<file path="src/rtl/reg_file_sb_pkg.sv">
// Shared pipeline constants: default register-file geometry used by decode, hazard and regfile.
// Latency: n/a (constants only).
// Backpressure: n/a.
package reg_file_sb_pkg;

   localparam int DEF_DATA_W = 32;   // architectural register width
   localparam int DEF_ADDR_W = 5;    // 32 architectural registers
   localparam int DEF_NREAD  = 2;    // read ports per issue slot

endpackage : reg_file_sb_pkg

</file>
<file path="src/rtl/reg_scoreboard.sv">
// Busy-bit scoreboard: one bit per register marking an outstanding producer, plus a popcount.
// Latency: set/clear visible on o_busy and o_busy_count one cycle after the request.
// Backpressure: none; issue and writeback are accepted every cycle.
//
// Ports:
//   clk, rst         sole clock, synchronous active-high reset (clears all busy bits)
//   i_set_vld/_idx   issue: mark register busy
//   i_clr_vld/_idx   writeback: mark register free
//   o_busy           registered busy vector, one bit per register
//   o_busy_count     number of set bits in o_busy
module reg_scoreboard
   import reg_file_sb_pkg::*;
#(
   parameter int ADDR_W   = DEF_ADDR_W,
   parameter int ZERO_REG = 1
) (
   input  logic                  clk,
   input  logic                  rst,
   input  logic                  i_set_vld,
   input  logic [ADDR_W-1:0]     i_set_idx,
   input  logic                  i_clr_vld,
   input  logic [ADDR_W-1:0]     i_clr_idx,
   output logic [2**ADDR_W-1:0]  o_busy,
   output logic [ADDR_W:0]       o_busy_count
);

   localparam int DEPTH = 2**ADDR_W;

   logic [DEPTH-1:0] r_busy;
   logic [ADDR_W:0]  r_busy_count;
   logic [DEPTH-1:0] w_busy_nxt;
   logic [ADDR_W:0]  w_count_nxt;

   always_comb begin
      w_busy_nxt = r_busy;
      // Clear before set: a same-cycle issue to the register being written back
      // is a newer producer, so the busy bit must survive.
      if (i_clr_vld) w_busy_nxt[i_clr_idx] = 1'b0;
      if (i_set_vld) w_busy_nxt[i_set_idx] = 1'b1;
      if (ZERO_REG != 0) w_busy_nxt[0] = 1'b0;

      // Count the next-state vector so the count register tracks r_busy exactly.
      w_count_nxt = '0;
      for (int i = 0; i < DEPTH; i++) begin
         w_count_nxt = w_count_nxt + {{ADDR_W{1'b0}}, w_busy_nxt[i]};
      end
   end

   always_ff @(posedge clk) begin
      if (rst) begin
         r_busy       <= '0;
         r_busy_count <= '0;
      end else begin
         r_busy       <= w_busy_nxt;
         r_busy_count <= w_count_nxt;
      end
   end

   assign o_busy       = r_busy;
   assign o_busy_count = r_busy_count;

endmodule : reg_scoreboard

</file>
<file path="src/rtl/reg_file_sb.sv">
// Register file with write-through bypass and per-register busy scoreboard.
// Latency: reads combinational (same-cycle writeback bypassed); writes/busy commit on next edge.
// Backpressure: none; every port is accepted every cycle, hazards are reported via readBusy.
//
// Ports:
//   clk, rst               sole clock, synchronous active-high reset (clears data and busy)
//   regWrite/writeReg/Data writeback port
//   issueValid/issueReg    issued instruction that will later write issueReg
//   readAddr/readData      NREAD packed read ports, port k at slice k
//   readBusy               port k's register has an outstanding producer
//   busyCount              number of busy registers
module reg_file_sb
   import reg_file_sb_pkg::*;
#(
   parameter int DATA_W   = DEF_DATA_W,
   parameter int ADDR_W   = DEF_ADDR_W,
   parameter int NREAD    = DEF_NREAD,
   parameter int ZERO_REG = 1
) (
   input  logic                     clk,
   input  logic                     rst,
   input  logic                     regWrite,
   input  logic [ADDR_W-1:0]        writeReg,
   input  logic [DATA_W-1:0]        writeData,
   input  logic                     issueValid,
   input  logic [ADDR_W-1:0]        issueReg,
   input  logic [NREAD*ADDR_W-1:0]  readAddr,
   output logic [NREAD*DATA_W-1:0]  readData,
   output logic [NREAD-1:0]         readBusy,
   output logic [ADDR_W:0]          busyCount
);

   localparam int DEPTH = 2**ADDR_W;

   logic [DATA_W-1:0] r_mem [DEPTH];
   logic [DEPTH-1:0]  w_busy;
   logic              w_wr_en;

   // Writes to the hardwired zero register are dropped so r_mem[0] stays 0.
   assign w_wr_en = regWrite && !((ZERO_REG != 0) && (writeReg == '0));

   always_ff @(posedge clk) begin
      if (rst) begin
         for (int i = 0; i < DEPTH; i++) begin
            r_mem[i] <= '0;
         end
      end else if (w_wr_en) begin
         r_mem[writeReg] <= writeData;
      end
   end

   reg_scoreboard #(
      .ADDR_W   (ADDR_W),
      .ZERO_REG (ZERO_REG)
   ) u_scoreboard (
      .clk          (clk),
      .rst          (rst),
      .i_set_vld    (issueValid),
      .i_set_idx    (issueReg),
      .i_clr_vld    (regWrite),
      .i_clr_idx    (writeReg),
      .o_busy       (w_busy),
      .o_busy_count (busyCount)
   );

   for (genvar k = 0; k < NREAD; k++) begin : g_rd
      logic [ADDR_W-1:0] w_addr;
      logic              w_zero;
      logic              w_hit;
      logic [DATA_W-1:0] w_data;

      assign w_addr = readAddr[k*ADDR_W +: ADDR_W];
      assign w_zero = (ZERO_REG != 0) && (w_addr == '0);
      assign w_hit  = regWrite && (writeReg == w_addr);

      // Zero register beats the bypass; otherwise a same-cycle writeback wins over storage.
      assign w_data = w_zero ? '0 : (w_hit ? writeData : r_mem[w_addr]);

      assign readData[k*DATA_W +: DATA_W] = w_data;
      // The writeback that is being bypassed is the producer, so it hides the busy bit.
      assign readBusy[k] = w_busy[w_addr] && !w_hit;
   end

endmodule : reg_file_sb
</file>
<file path="config.mk">
export PLATFORM = ihp-sg13g2
export DESIGN_NAME = reg_file_sb
export DESIGN_NICKNAME = d
export VERILOG_FILES = /design/src/rtl/reg_file_sb_pkg.sv /design/src/rtl/reg_scoreboard.sv /design/src/rtl/reg_file_sb.sv
export SDC_FILE = /design/constraint.sdc
export NUM_CORES = 2
export LEC_CHECK = 0
export ABC_AREA = 1
export BUFFER_PORTS_ARGS = -buffer_cell sg13g2_buf_4
export CAP_MARGIN = 20
export CORE_MARGIN = 20
export CORE_UTILIZATION = 45
export DETAILED_ROUTE_END_ITERATION = 8
export SLEW_MARGIN = 0
export SYNTH_ARGS = -nofsm -noshare
export SYNTH_HDL_FRONTEND = slang
export SYNTH_HIERARCHICAL = 1
export SYNTH_SLANG_ARGS = --single-unit
export TNS_END_PERCENT = 1
</file>
<file path="constraint.sdc">
create_clock -name clk -period 3.73 [get_ports clk]
set_input_delay 0.746 -clock clk [delete_from_list [all_inputs] [get_ports clk]]
set_output_delay 0.746 -clock clk [all_outputs]
set_load 0.005 [all_outputs]
</file>
<file path="ihp-sg13g2_excerpts/config.mk">
# Some lines of ihp-sg13g2/config.mk
# A value set with ?= is a default, which the design's own settings replace.
export DONT_USE_CELLS += \
sg13g2_lgcp_1 \
sg13g2_sighold \
sg13g2_slgcp_1 \
sg13g2_dfrbp_2
export IO_PLACER_V ?= Metal2
export IO_PLACER_H ?= Metal3
export MIN_ROUTING_LAYER    ?= Metal2
export MAX_ROUTING_LAYER    ?= Metal5
</file>
<file path="ihp-sg13g2_excerpts/tech.lef">
# Some lines of ihp-sg13g2/lef/sg13g2_tech.lef
LAYER Metal1
  TYPE ROUTING ;
  DIRECTION HORIZONTAL ;
  PITCH 0.42 ;
  WIDTH 0.16 ;
END Metal1
LAYER Metal2
  TYPE ROUTING ;
  DIRECTION VERTICAL ;
  PITCH 0.48 ;
  WIDTH 0.20 ;
END Metal2
LAYER Metal3
  TYPE ROUTING ;
  DIRECTION HORIZONTAL ;
  PITCH 0.42 ;
  WIDTH 0.20 ;
END Metal3
LAYER Metal4
  TYPE ROUTING ;
  DIRECTION VERTICAL ;
  PITCH 0.48 ;
  WIDTH 0.20 ;
END Metal4
LAYER Metal5
  TYPE ROUTING ;
  DIRECTION HORIZONTAL ;
  PITCH 0.42 ;
  WIDTH 0.20 ;
END Metal5
# Some lines of ihp-sg13g2/lef/sg13g2_stdcell.lef
SITE CoreSite
  CLASS CORE ;
  SIZE 0.48 BY 3.78 ;
END CoreSite
</file>
<file path="ihp-sg13g2_excerpts/setRC.tcl">
# Some lines of ihp-sg13g2/setRC.tcl
# kohm/um and pF/um, for estimates until the routed wires are extracted.
set_layer_rc -layer Metal2 -resistance 2.53519E-03 -capacitance 1.69121E-04
set_layer_rc -layer Metal3 -resistance 1.54329E-03 -capacitance 1.82832E-04
set_layer_rc -layer Metal4 -resistance 6.31424E-04 -capacitance 1.66454E-04
set_layer_rc -layer Metal5 -resistance 6.84051E-04 -capacitance 8.57431E-05
set_wire_rc -signal -resistance 2.07259E-03 -capacitance 1.73072E-04
set_wire_rc -clock -resistance 2.48603E-03 -capacitance 1.44812E-04
</file>
<file path="ihp-sg13g2_excerpts/cells.lib">
/* An excerpt, not the whole library; the values are those that the flow read. It holds, for a
   selection of cell families, the type with the most total area after synthesis. It also covers
   part of the worst setup path after layout. Delay tables are given for some arcs of that path. Of
   an arc's conditions, only those that set its delay on the path are kept. Everything else is left
   out. */
/* ihp-sg13g2/lib/sg13g2_stdcell_typ_1p20V_25C.lib */
library (sg13g2_stdcell_typ_1p20V_25C) {
  delay_model : table_lookup;
  capacitive_load_unit (1,pf);
  leakage_power_unit : "1pW";
  time_unit : "1ns";
  voltage_unit : "1V";
  input_threshold_pct_fall : 50;
  input_threshold_pct_rise : 50;
  nom_temperature : 25;
  nom_voltage : 1.2;
  output_threshold_pct_fall : 50;
  output_threshold_pct_rise : 50;
  slew_lower_threshold_pct_fall : 20;
  slew_lower_threshold_pct_rise : 20;
  slew_upper_threshold_pct_fall : 80;
  slew_upper_threshold_pct_rise : 80;
  operating_conditions (sg13g2_stdcell_typ_1p20V_25C) {
    process : 1;
    temperature : 25;
    voltage : 1.2;
  }
  lu_table_template (TIMING_DELAY_7x7ds1) {
    variable_1 : input_net_transition;
    variable_2 : total_output_net_capacitance;
  }
  cell (sg13g2_buf_4) {
    area : 14.5152;
    pin (X) {
      direction : "output";
      function : "A";
      timing () {
        related_pin : "A";
        timing_sense : positive_unate;
        timing_type : combinational;
        cell_rise (TIMING_DELAY_7x7ds1) {
          index_1 ("0.0186, 0.0966, 0.174, 0.3294, 0.6408, 1.263, 2.5074");
          index_2 ("0.001, 0.0936, 0.156, 0.2592, 0.432, 0.72, 1.2");
          values ( \
            "0.0708627, 0.146472, 0.190494, 0.262318, 0.382614, 0.582578, 0.915767", \
            "0.112562, 0.189354, 0.233147, 0.305124, 0.425221, 0.625319, 0.958699", \
            "0.142069, 0.221334, 0.264958, 0.336668, 0.456993, 0.657009, 0.989728", \
            "0.186016, 0.270647, 0.313167, 0.384914, 0.504516, 0.704125, 1.03711", \
            "0.250398, 0.343617, 0.387176, 0.458528, 0.576566, 0.774763, 1.10751", \
            "0.343592, 0.452729, 0.497676, 0.567669, 0.685707, 0.882699, 1.21466", \
            "0.476174, 0.609273, 0.659483, 0.731131, 0.84833, 1.04444, 1.3752" \
          );
        }
      }
    }
    pin (A) {
      direction : "input";
      capacitance : 0.00370215;
    }
  }
  cell (sg13g2_dfrbpq_1) {
    area : 48.9888;
    cell_leakage_power : 510.516;
    pin (Q) {
      direction : "output";
      function : "IQ";
    }
    pin (CLK) {
      direction : "input";
      capacitance : 0.00276968;
    }
    pin (D) {
      direction : "input";
      capacitance : 0.00141962;
    }
    pin (RESET_B) {
      direction : "input";
      capacitance : 0.00508666;
    }
    ff (IQ,IQN) {
      clear : "RESET_B'";
      clocked_on : "CLK";
      next_state : "D";
    }
  }
  cell (sg13g2_nand2_1) {
    area : 7.2576;
    cell_leakage_power : 81.2456;
    pin (Y) {
      direction : "output";
      function : "!(A*B)";
      timing () {
        related_pin : "B";
        timing_sense : negative_unate;
        timing_type : combinational;
        cell_fall (TIMING_DELAY_7x7ds1) {
          index_1 ("0.0186, 0.0966, 0.174, 0.3294, 0.6408, 1.263, 2.5074");
          index_2 ("0.001, 0.0234, 0.039, 0.0648, 0.108, 0.18, 0.3");
          values ( \
            "0.0350609, 0.128175, 0.191859, 0.297118, 0.473446, 0.766725, 1.25585", \
            "0.0596944, 0.16506, 0.229528, 0.335047, 0.5114, 0.805367, 1.2942", \
            "0.0739712, 0.196359, 0.264002, 0.370969, 0.547623, 0.84148, 1.33094", \
            "0.0923331, 0.247586, 0.323694, 0.43819, 0.618674, 0.913244, 1.40263", \
            "0.116725, 0.327295, 0.421046, 0.55329, 0.750662, 1.05624, 1.54838", \
            "0.151386, 0.445147, 0.56843, 0.735453, 0.970356, 1.31214, 1.83084", \
            "0.202186, 0.606791, 0.781096, 1.00635, 1.30755, 1.72415, 2.31785" \
          );
        }
      }
    }
    pin (A) {
      direction : "input";
      capacitance : 0.00288593;
    }
    pin (B) {
      direction : "input";
      capacitance : 0.00297812;
    }
  }
  cell (sg13g2_o21ai_1) {
    area : 9.072;
    cell_leakage_power : 126.64;
    pin (Y) {
      direction : "output";
      function : "!((A1+A2)*B1)";
      timing () {
        related_pin : "B1";
        timing_sense : negative_unate;
        timing_type : combinational;
        when : "(!A1 * A2)";
        cell_rise (TIMING_DELAY_7x7ds1) {
          index_1 ("0.0186, 0.0966, 0.174, 0.3294, 0.6408, 1.263, 2.5074");
          index_2 ("0.001, 0.0234, 0.039, 0.0648, 0.108, 0.18, 0.3");
          values ( \
            "0.0262113, 0.103863, 0.156151, 0.242507, 0.386914, 0.627693, 1.0289", \
            "0.049992, 0.147256, 0.200681, 0.287231, 0.43188, 0.672791, 1.0747", \
            "0.0625123, 0.18345, 0.241251, 0.329751, 0.474512, 0.715363, 1.11694", \
            "0.0802571, 0.241576, 0.311932, 0.411152, 0.56194, 0.803997, 1.20556", \
            "0.103777, 0.328262, 0.421662, 0.547293, 0.722422, 0.979961, 1.38616", \
            "0.13537, 0.446501, 0.576663, 0.744918, 0.972709, 1.28196, 1.72688", \
            "0.176977, 0.604649, 0.788552, 1.02673, 1.33513, 1.7471, 2.29607" \
          );
        }
      }
    }
    pin (A1) {
      direction : "input";
      capacitance : 0.00337155;
    }
    pin (A2) {
      direction : "input";
      capacitance : 0.0033406;
    }
    pin (B1) {
      direction : "input";
      capacitance : 0.00320963;
    }
  }
}
</file>
# After elaboration in Yosys (flattened, before gate mapping)
# Memory sizes are Yosys's and may differ from the RTL's.
# Cells that the tools add are included.
dict set report totals {
  inputBits 56
  output_inout_bits 72
  ramBits 1024
  elab_cells 81
  regBits 38
  n_memories 1
}
# memory depth width read_ports rd_ports_with_merged_regs wr line_no
set mem_list {}
lappend mem_list {r_mem 32 32 2 0 32 reg_file_sb.sv:35} ;# logic [DATA_W-1:0] r_mem [DEPTH];
dict set report op_classes {
  bitwise 3
  n_eq_ne 2
  addsub 30
  mux 22
  n_reduce_logical 14
  magnitude_cmp 6
}
# operator n
set op_table {}
lappend op_table {{32-bit 2-to-1 mux} 7}
lappend op_table {{6-bit by 1-bit adder with 6-bit output} 29}
lappend op_table {{32-bit bitwise AND} 1}
lappend op_table {{32-bit NOT} 1}
lappend op_table {{32-bit bitwise OR} 1}
lappend op_table {{32-bit OR reduction} 1}
lappend op_table {{5-bit by 6-bit less-than comparator with 1-bit output, second input constant} 4}
lappend op_table {{5-bit zero test} 3}
lappend op_table {{1-bit binary-select mux with 5-bit select} 2}
lappend op_table {{1-bit demux with 5-bit select} 2}
lappend op_table {{5-bit equality test} 2}
lappend op_table {{5-bit by 1-bit >= comparator with 1-bit output, second input constant} 2}
lappend op_table {{1-bit 2-to-1 mux} 10}
lappend op_table {{1-bit logical AND} 7}
lappend op_table {{5-bit 2-to-1 mux} 1}
lappend op_table {{1-bit zero test} 3}
lappend op_table {{1-bit by 1-bit adder with 2-bit output} 1}

# Longest topological paths before layout
dict set report depth {
  word_depth 39
  depth_mapped 36
}

# By module
# Netlist, hierarchy kept.
# module instances area_each_um2 seq_area_each_um2 cells_each
set modules_own_cells {}
lappend modules_own_cells {reg_file_sb 1 109538.2 48596.9 7946}
lappend modules_own_cells {reg_scoreboard 1 5367.9 1763.6 440}

# Worst setup path after synthesis
# No wires, ideal clock.
dict set report synth_timing {
  kind {input to register}
  from {in issueValid}
  to {reg u_scoreboard.r_busy_count[2] (netlist: u_scoreboard/o_busy_count[2])}
  path_stages 23
  required_time_ns 3.610
  n_path_buf 0
  setup_slack_ns 0.824
  setup_time_ns 0.120
  arrival_time_ns 2.786
  path_cell_list {inv_4 -> nor3_2 -> inv_2 -> o21ai_1 -> nand3_1 -> and2_1 -> nand2_2 -> nand3_1 -> nand2_1 -> nand2_2 -> nand2_1 -> nand2_2 -> inv_2 -> nor2_2 -> xnor2_1 -> xnor2_1 -> xor2_1 -> xnor2_1 -> xor2_1 -> nand2b_2 -> nand2_2 -> a21oi_1 -> nor2b_1}
}
dict set report synth_via {
  elab_chain_cells 31
}
# element line_no
set synth_rtl {}
lappend synth_rtl {{start: declaration} reg_file_sb.sv:25} ;# input logic issueValid,
lappend synth_rtl {{32-bit 2-to-1 mux *} reg_scoreboard.sv:39} ;# if (i_set_vld) w_busy_nxt[i_set_idx] = 1'b1;
lappend synth_rtl {{1-bit by 1-bit adder with 2-bit output} reg_scoreboard.sv:45} ;# w_count_nxt = w_count_nxt + {{ADDR_W{1'b0}}, w_busy_nxt[i]};
lappend synth_rtl {{6-bit by 1-bit adder with 6-bit output (28 in series)} reg_scoreboard.sv:45}
lappend synth_rtl {{6-bit by 1-bit adder with 6-bit output *} reg_scoreboard.sv:45}
lappend synth_rtl {{end signal: assignment} reg_scoreboard.sv:55} ;# r_busy_count <= w_count_nxt;
lappend synth_rtl {{end: declaration} reg_scoreboard.sv:30} ;# logic [ADDR_W:0] r_busy_count;
# Every way passes the cells marked *; elsewhere a longest branch is shown, timed or not.
# A chain may end at the register's enable or synchronous reset.

# Worst setup path in the final report
dict set report layout_timing {
  from {in readAddr[5]}
  to {out readData[33]}
}
dict set report layout_via {
  elab_chain_cells 4
  word_cells_on_any_way 6
  cone_classes {1 x eq/ne; 2 x mux; 2 x reduce/logical; 1 x memory}
}
# element line_no
set layout_rtl {}
lappend layout_rtl {{start: declaration} reg_file_sb.sv:27} ;# input logic [NREAD*ADDR_W-1:0] readAddr,
lappend layout_rtl {{parallel branches: the longest is 3 deep, another holds memory 32 x 32 bit} -}
lappend layout_rtl {{32-bit 2-to-1 mux *} reg_file_sb.sv:77} ;# assign w_data = w_zero ? '0 : (w_hit ? writeData : r_mem[w_addr]);
lappend layout_rtl {{end: declaration} reg_file_sb.sv:28} ;# output logic [NREAD*DATA_W-1:0] readData,
# Mark *: on every way between the ends.

# Cells and area after synthesis, for the excerpt's cell types
# lib_cell n area_um2
set synth_cells_by_type {}
lappend synth_cells_by_type {dfrbpq_1 1028 50360.5}
lappend synth_cells_by_type {o21ai_1 1634 14823.6}
lappend synth_cells_by_type {nand2_1 1829 13274.2}
lappend synth_cells_by_type {buf_4 306 4441.7}
lappend synth_cells_by_type {{other types (32)} 3589 32006.2}
lappend synth_cells_by_type {{all cells} 8386 114906.1}

# Slew, load and delay along the final worst setup path
# Loads are pin plus wire capacitance. Wire resistance can move a delay away from a plain table lookup.
dict set report layout_path_start {
  kind {input to output}
  port_arrival_ns 0.7460
}
# lib_cell arc edge_in_out input_wire_delay_ns input_slew_ns fanout output_load_pF cell_delay_ns
set layout_path_arcs {}
lappend layout_path_arcs {buf_4 {A to X} {fall to fall} 0.0004 0.0007 6 0.0567 0.0902}
lappend layout_path_arcs {inv_1 {A to Y} {fall to rise} 0.0040 0.0576 5 0.0466 0.1710}
lappend layout_path_arcs {buf_4 {A to X} {rise to rise} 0.0001 0.1933 5 0.0360 0.1774}
lappend layout_path_arcs {buf_1 {A to X} {rise to rise} 0.0005 0.0570 8 0.0515 0.2092}
lappend layout_path_arcs {buf_1 {A to X} {rise to rise} 0.0022 0.2143 8 0.0507 0.2541}
lappend layout_path_arcs {buf_1 {A to X} {rise to rise} 0.0022 0.2116 7 0.0470 0.2438}
lappend layout_path_arcs {a21oi_1 {A1 to Y} {rise to fall} 0.0002 0.1965 1 0.0036 0.1059}
lappend layout_path_arcs {o21ai_1 {B1 to Y} {fall to rise} 0.0000 0.0709 1 0.0036 0.0526}
lappend layout_path_arcs {a21oi_1 {A1 to Y} {rise to fall} 0.0000 0.0821 1 0.0038 0.0765}
lappend layout_path_arcs {nor2_1 {A to Y} {fall to rise} 0.0000 0.0701 1 0.0278 0.2183}
lappend layout_path_arcs {nand2_1 {B to Y} {rise to fall} 0.0010 0.2402 1 0.0187 0.1894}
lappend layout_path_arcs {nand2_1 {B to Y} {fall to rise} 0.0006 0.1463 1 0.0202 0.1415}
lappend layout_path_arcs {a21oi_1 {A1 to Y} {rise to fall} 0.0008 0.1162 1 0.0054 0.0956}
lappend layout_path_arcs {buf_4 {A to X} {fall to fall} 0.0000 0.0658 1 0.0088 0.0905}
dict set report layout_capture {
  arrival_time_ns 2.8742
  required_time_ns 2.9840
  setup_slack_ns 0.1098
}

==> out/qor.csv <==
stage,metric,value,unit
status,status,"finished, violations left",
status,failing checks,max-fanout violations,
pwr,Power Density,214.6,nW/um^2
worst_setup_path,crit path cell chain,buf_4 > inv_1 > buf_4 > buf_1 > buf_1 > buf_1 > a21oi_1 > o21ai_1 > a21oi_1 > nor2_1 > nand2_1 > nand2_1 > a21oi_1 > buf_4,
synth,simple-gate portion of the synthesized area,22.79,%
sta,final period utilization,97.06,%
worst_setup_path,R2R depth,25,
worst_setup_path,slowest CP cell,buf_1,
detailed_routing,detailed-route via count,67140,
sta,TNS Setup,0,ns
detailed_routing,initial drt markers,6540,
clock_tree,Num CTS Buffers,178,
sta,Fmax,0.2762,GHz
worst_setup_path,worst path required time,2.98,ns
synth,multiplexer area fraction after synthesis,0.03158,%
global_routing,Metal4 global-route usage,2.646,%
pwr,P_sw,5.437,mW
hold_path,Hold Startpoint,r_mem[13][12],
clock_tree,"CTS clk-pin slew, worst paths",0.03,ns
worst_setup_path,critical path capture point type,output pin,
worst_setup_path,CP bufs+invs,7,
sta,max-slew violation count,0,
hold_path,Hold WC Path Type,reg2reg,
global_routing,first-pass GRT wire length,529.0,mm
pwr,internal power,22.65,mW
synth,Mean Syn Cell Area,13.70,um^2
floorplan,die area,297400,um^2
global_routing,largest net degree at the start of global routing,17,
floorplan,IO Count,128,
place,post-detailed-placement half-perimeter wirelength,294.3,mm
clock_tree,clock root buffer,buf_16,
cells_and_area,fill cell count,14920,
floorplan,Rows,132,
detailed_routing,final WL,379.9,mm
sta,final hold violation count,0,
clock_tree,maximum clock insertion buffer count,4,
cells_and_area,fin area,130900,um^2
place,number of buffers added on ports,126,
worst_setup_path,r2r setup slk,1.28,ns
synth,register area share after synthesis,43.83,%
synth,XOR/XNOR Fraction of Synth Area,0.2905,%
cells_and_area,Layout Nets,10090,
floorplan,area of the core,252000,um^2
pwr,Flop pwr share,53.7,%
worst_setup_path,R2R Path Start,u_scoreboard/o_busy[4],
detailed_routing,wire per inst,37.87,um
worst_setup_path,r2r endpoint,u_scoreboard/o_busy_count[4],
worst_setup_path,kind of critical path,in2out,
global_routing,Metal3 Use GR,26.59,%
global_routing,Total GRT Usage,15.94,%
place,placed inst area,122800,um^2
floorplan,die height,545.3,um
sta,Relative slew margins,59.32,%
worst_setup_path,critical path launch point type,primary input,
global_routing,GR peak layer,Metal2,
clock_tree,Worst-Skew Late Latency,0.43,ns
sta,RSZ-0062 raised after global routing,no,
worst_setup_path,kind of cell adding the most delay to the critical path,buffers and inverters,
cells_and_area,share of layout cells above drive strength 1,6.769,%
detailed_routing,drt drc,0,
pwr,combinational share of power,8.3,%
hold_path,WHS Endpoint,r_mem[13][12],
synth,Synth Register Bits,1028,
sta,Worst Skew,0.005088,ns
run,Max Cap Violations,0,
clock_tree,hold_buf cts,0,
synth,yosys warns,4,
global_routing,Metal2 Resource Use GR,35.16,%
detailed_routing,DR vias/cell,6.692,
synth,count of different cell masters after synthesis,36,
synth,largest family of logic cells by synthesized area,simple AND/OR/NAND/NOR gates,
place,Final GP Congestion,0.5729,
clock_tree,TritonCTS clock tree,built,
cells_and_area,Area Growth Syn to Fin,13.91,%
sta,setup violators final,0,
worst_setup_path,arrival time worst endpoint,2.87,ns
global_routing,grt total ovfl,0,
synth,Synth Cell Area,114900,um^2
pwr,Switching Share,19.35,%
pwr,peak supply drop,13.08,mV
synth,complex-gate fraction of the synthesized area,20.98,%
floorplan,initial core utilization,45.61,%
sta,max-fanout violation count,2,
hold_path,cell depth of the worst min-delay path,2,
pwr,clock group share of total power,38.0,%
floorplan,tap cells,0,
sta,Least-Margin Pin Slew,1.020,ns
global_routing,initial antenna violation count,1,
pwr,leakage,8128,nW
sta,final critical-path required period,3.620,ns
synth,cells after synthesis,8386,
detailed_routing,Final ANT Viol Nets,0,
sta,Final Hold Slack,0.2853,ns
global_routing,vias in the first global route,61530,
worst_setup_path,CP Max Fanout,8,
clock_tree,clock sinks,1028,
clock_tree,H-tree depth,5,
floorplan,chip width,545.3,um
detailed_routing,detailed-router iteration count before antenna repair,6,
worst_setup_path,Slowest Stage Delay on Critical Path,0.25,ns
==> synthesized netlist by cell type <==
library cell | count | area (um^2)
buf_16 | 9 | 408.2
tiehi | 2 | 14.52
tielo | 1 | 7.258
dfrbpq_1 | 1028 | 50360
mux2_1 | 2 | 36.29
inv_2 | 24 | 174.2
nor3_1 | 60 | 544.3
buf_8 | 95 | 2241
nor3_2 | 17 | 277.6
xor2_1 | 12 | 174.2
nand2_1 | 1829 | 13270
nand2b_2 | 3 | 43.55
a22oi_1 | 91 | 987.2
nor2b_2 | 1 | 12.70
a21oi_2 | 3 | 43.55
a221oi_1 | 4 | 58.06
nor2_2 | 14 | 152.4
xnor2_1 | 11 | 159.7
and2_1 | 7 | 63.50
nand4_1 | 2 | 21.77
nand3b_1 | 9 | 114.3
a21o_1 | 14 | 177.8
a21oi_1 | 884 | 8020
nor2_1 | 310 | 2250
inv_1 | 591 | 3217
inv_4 | 7 | 76.20
o21ai_1 | 1634 | 14820
nand2_2 | 102 | 1110
nor2b_1 | 51 | 462.7
buf_1 | 170 | 1234
nand2b_1 | 209 | 1896
buf_2 | 225 | 2041
inv_8 | 1 | 18.14
nand3_1 | 657 | 5960
or2_1 | 1 | 9.072
buf_4 | 306 | 4442
==> per-stage QoR <==
stage	power [mW]	std cells	util, %	worst slack (ns)
finish	28.09	10030	51.95	0.1098
global route	28.63	10030	51.95	0.009329
CTS	27.94	10030	51.95	0.1197
detailed placement	17.43	9851	48.72	0.1176
global placement	17.41	9850	48.72	0.2100
floorplan	16.58	9413	-	0.8242
==> power by group through the flow <==
| stage | clock network (mW) | registers, mW | logic, mW |
|---|---|---|---|
| final | 10.7 | 15.1 | 2.32 |
| after global routing | 11.1 | 15.1 | 2.49 |
| after CTS | 10.6 | 15.1 | 2.23 |
| after detailed placement | 0 | 15.2 | 2.22 |
| after global placement | 0 | 15.2 | 2.20 |
| after floorplan | 0 | 15.2 | 1.39 |
==> worst max path at each step <==
stage                           start                            to  slack, ns  cells past startpoint
final                     readAddr[5]                  readData[33]       0.11                     14
after global routing      readAddr[2]                   readData[8]      0.009                     16
after CTS                 readAddr[2]                   readData[7]       0.12                     15
after detailed placement  readAddr[2]                   readData[7]       0.12                     15
after global placement    readAddr[5]                  readData[33]       0.21                     14
after floorplan            issueValid  u_scoreboard/o_busy_count[2]       0.82                     23
==> worst min-delay path: stages, from the launching register on <==
cell and delay [ns]:
dfrbpq_1 0.17, nand2_1 0.04, o21ai_1 0.04
==> area by class of cell <==
class	instances	area, um^2	area share [%]
clock inverter	1	10.89	0.008317
multi-input combinational	5927	50680	38.72
sequential	1028	50360	38.47
antenna	1	5.443	0.004158
tie	1030	7475	5.711
clock buffer	179	8119	6.203
inverter	623	3485	2.663
timing repair buffer	1243	10760	8.219
==> repair_timing <==
action | in CTS | in global routing
setup buffers | 0 | 0
setup endpoints to repair | 0 | 1
resized for setup | 0 | 1
==> per-layer routing <==
metal	vias to the layer above	wire, um
Metal4	235	43890
Metal3	4660	174000
Metal5	-	3444
Metal1	30710	-
Metal2	31530	158600
==> cell usage in the layout, fill, tap and decap left out, types with 91 or more instances in the layout <==
| cell type | n |
|---|---|
| a21oi_1 | 884 |
| a22oi_1 | 91 |
| buf_1 | 917 |
| buf_16 | 179 |
| buf_2 | 144 |
| buf_4 | 165 |
| dfrbpq_1 | 1028 |
| inv_1 | 591 |
| nand2_1 | 1829 |
| nand2_2 | 102 |
| nand2b_1 | 209 |
| nand3_1 | 657 |
| nor2_1 | 309 |
| o21ai_1 | 1634 |
| tiehi | 1028 |
==> logic make-up (layout without fill, tap and decap cells) <==
group           after synthesis  in the layout
simple gates               3272           3272
flops                      1028           1028
mux                           2              2
other cells                   3           1031
buf+inv                    1428           2046
compound gates             2630           2630
xor+xnor                     23             23
==> sequential cells by signal, indices dropped and copies added, names as in the netlist <==
register and cells:
u_scoreboard/o_busy 31, r_mem 992, u_scoreboard/o_busy_count 5
No activity file was read; power rests on OpenSTA's default activity.
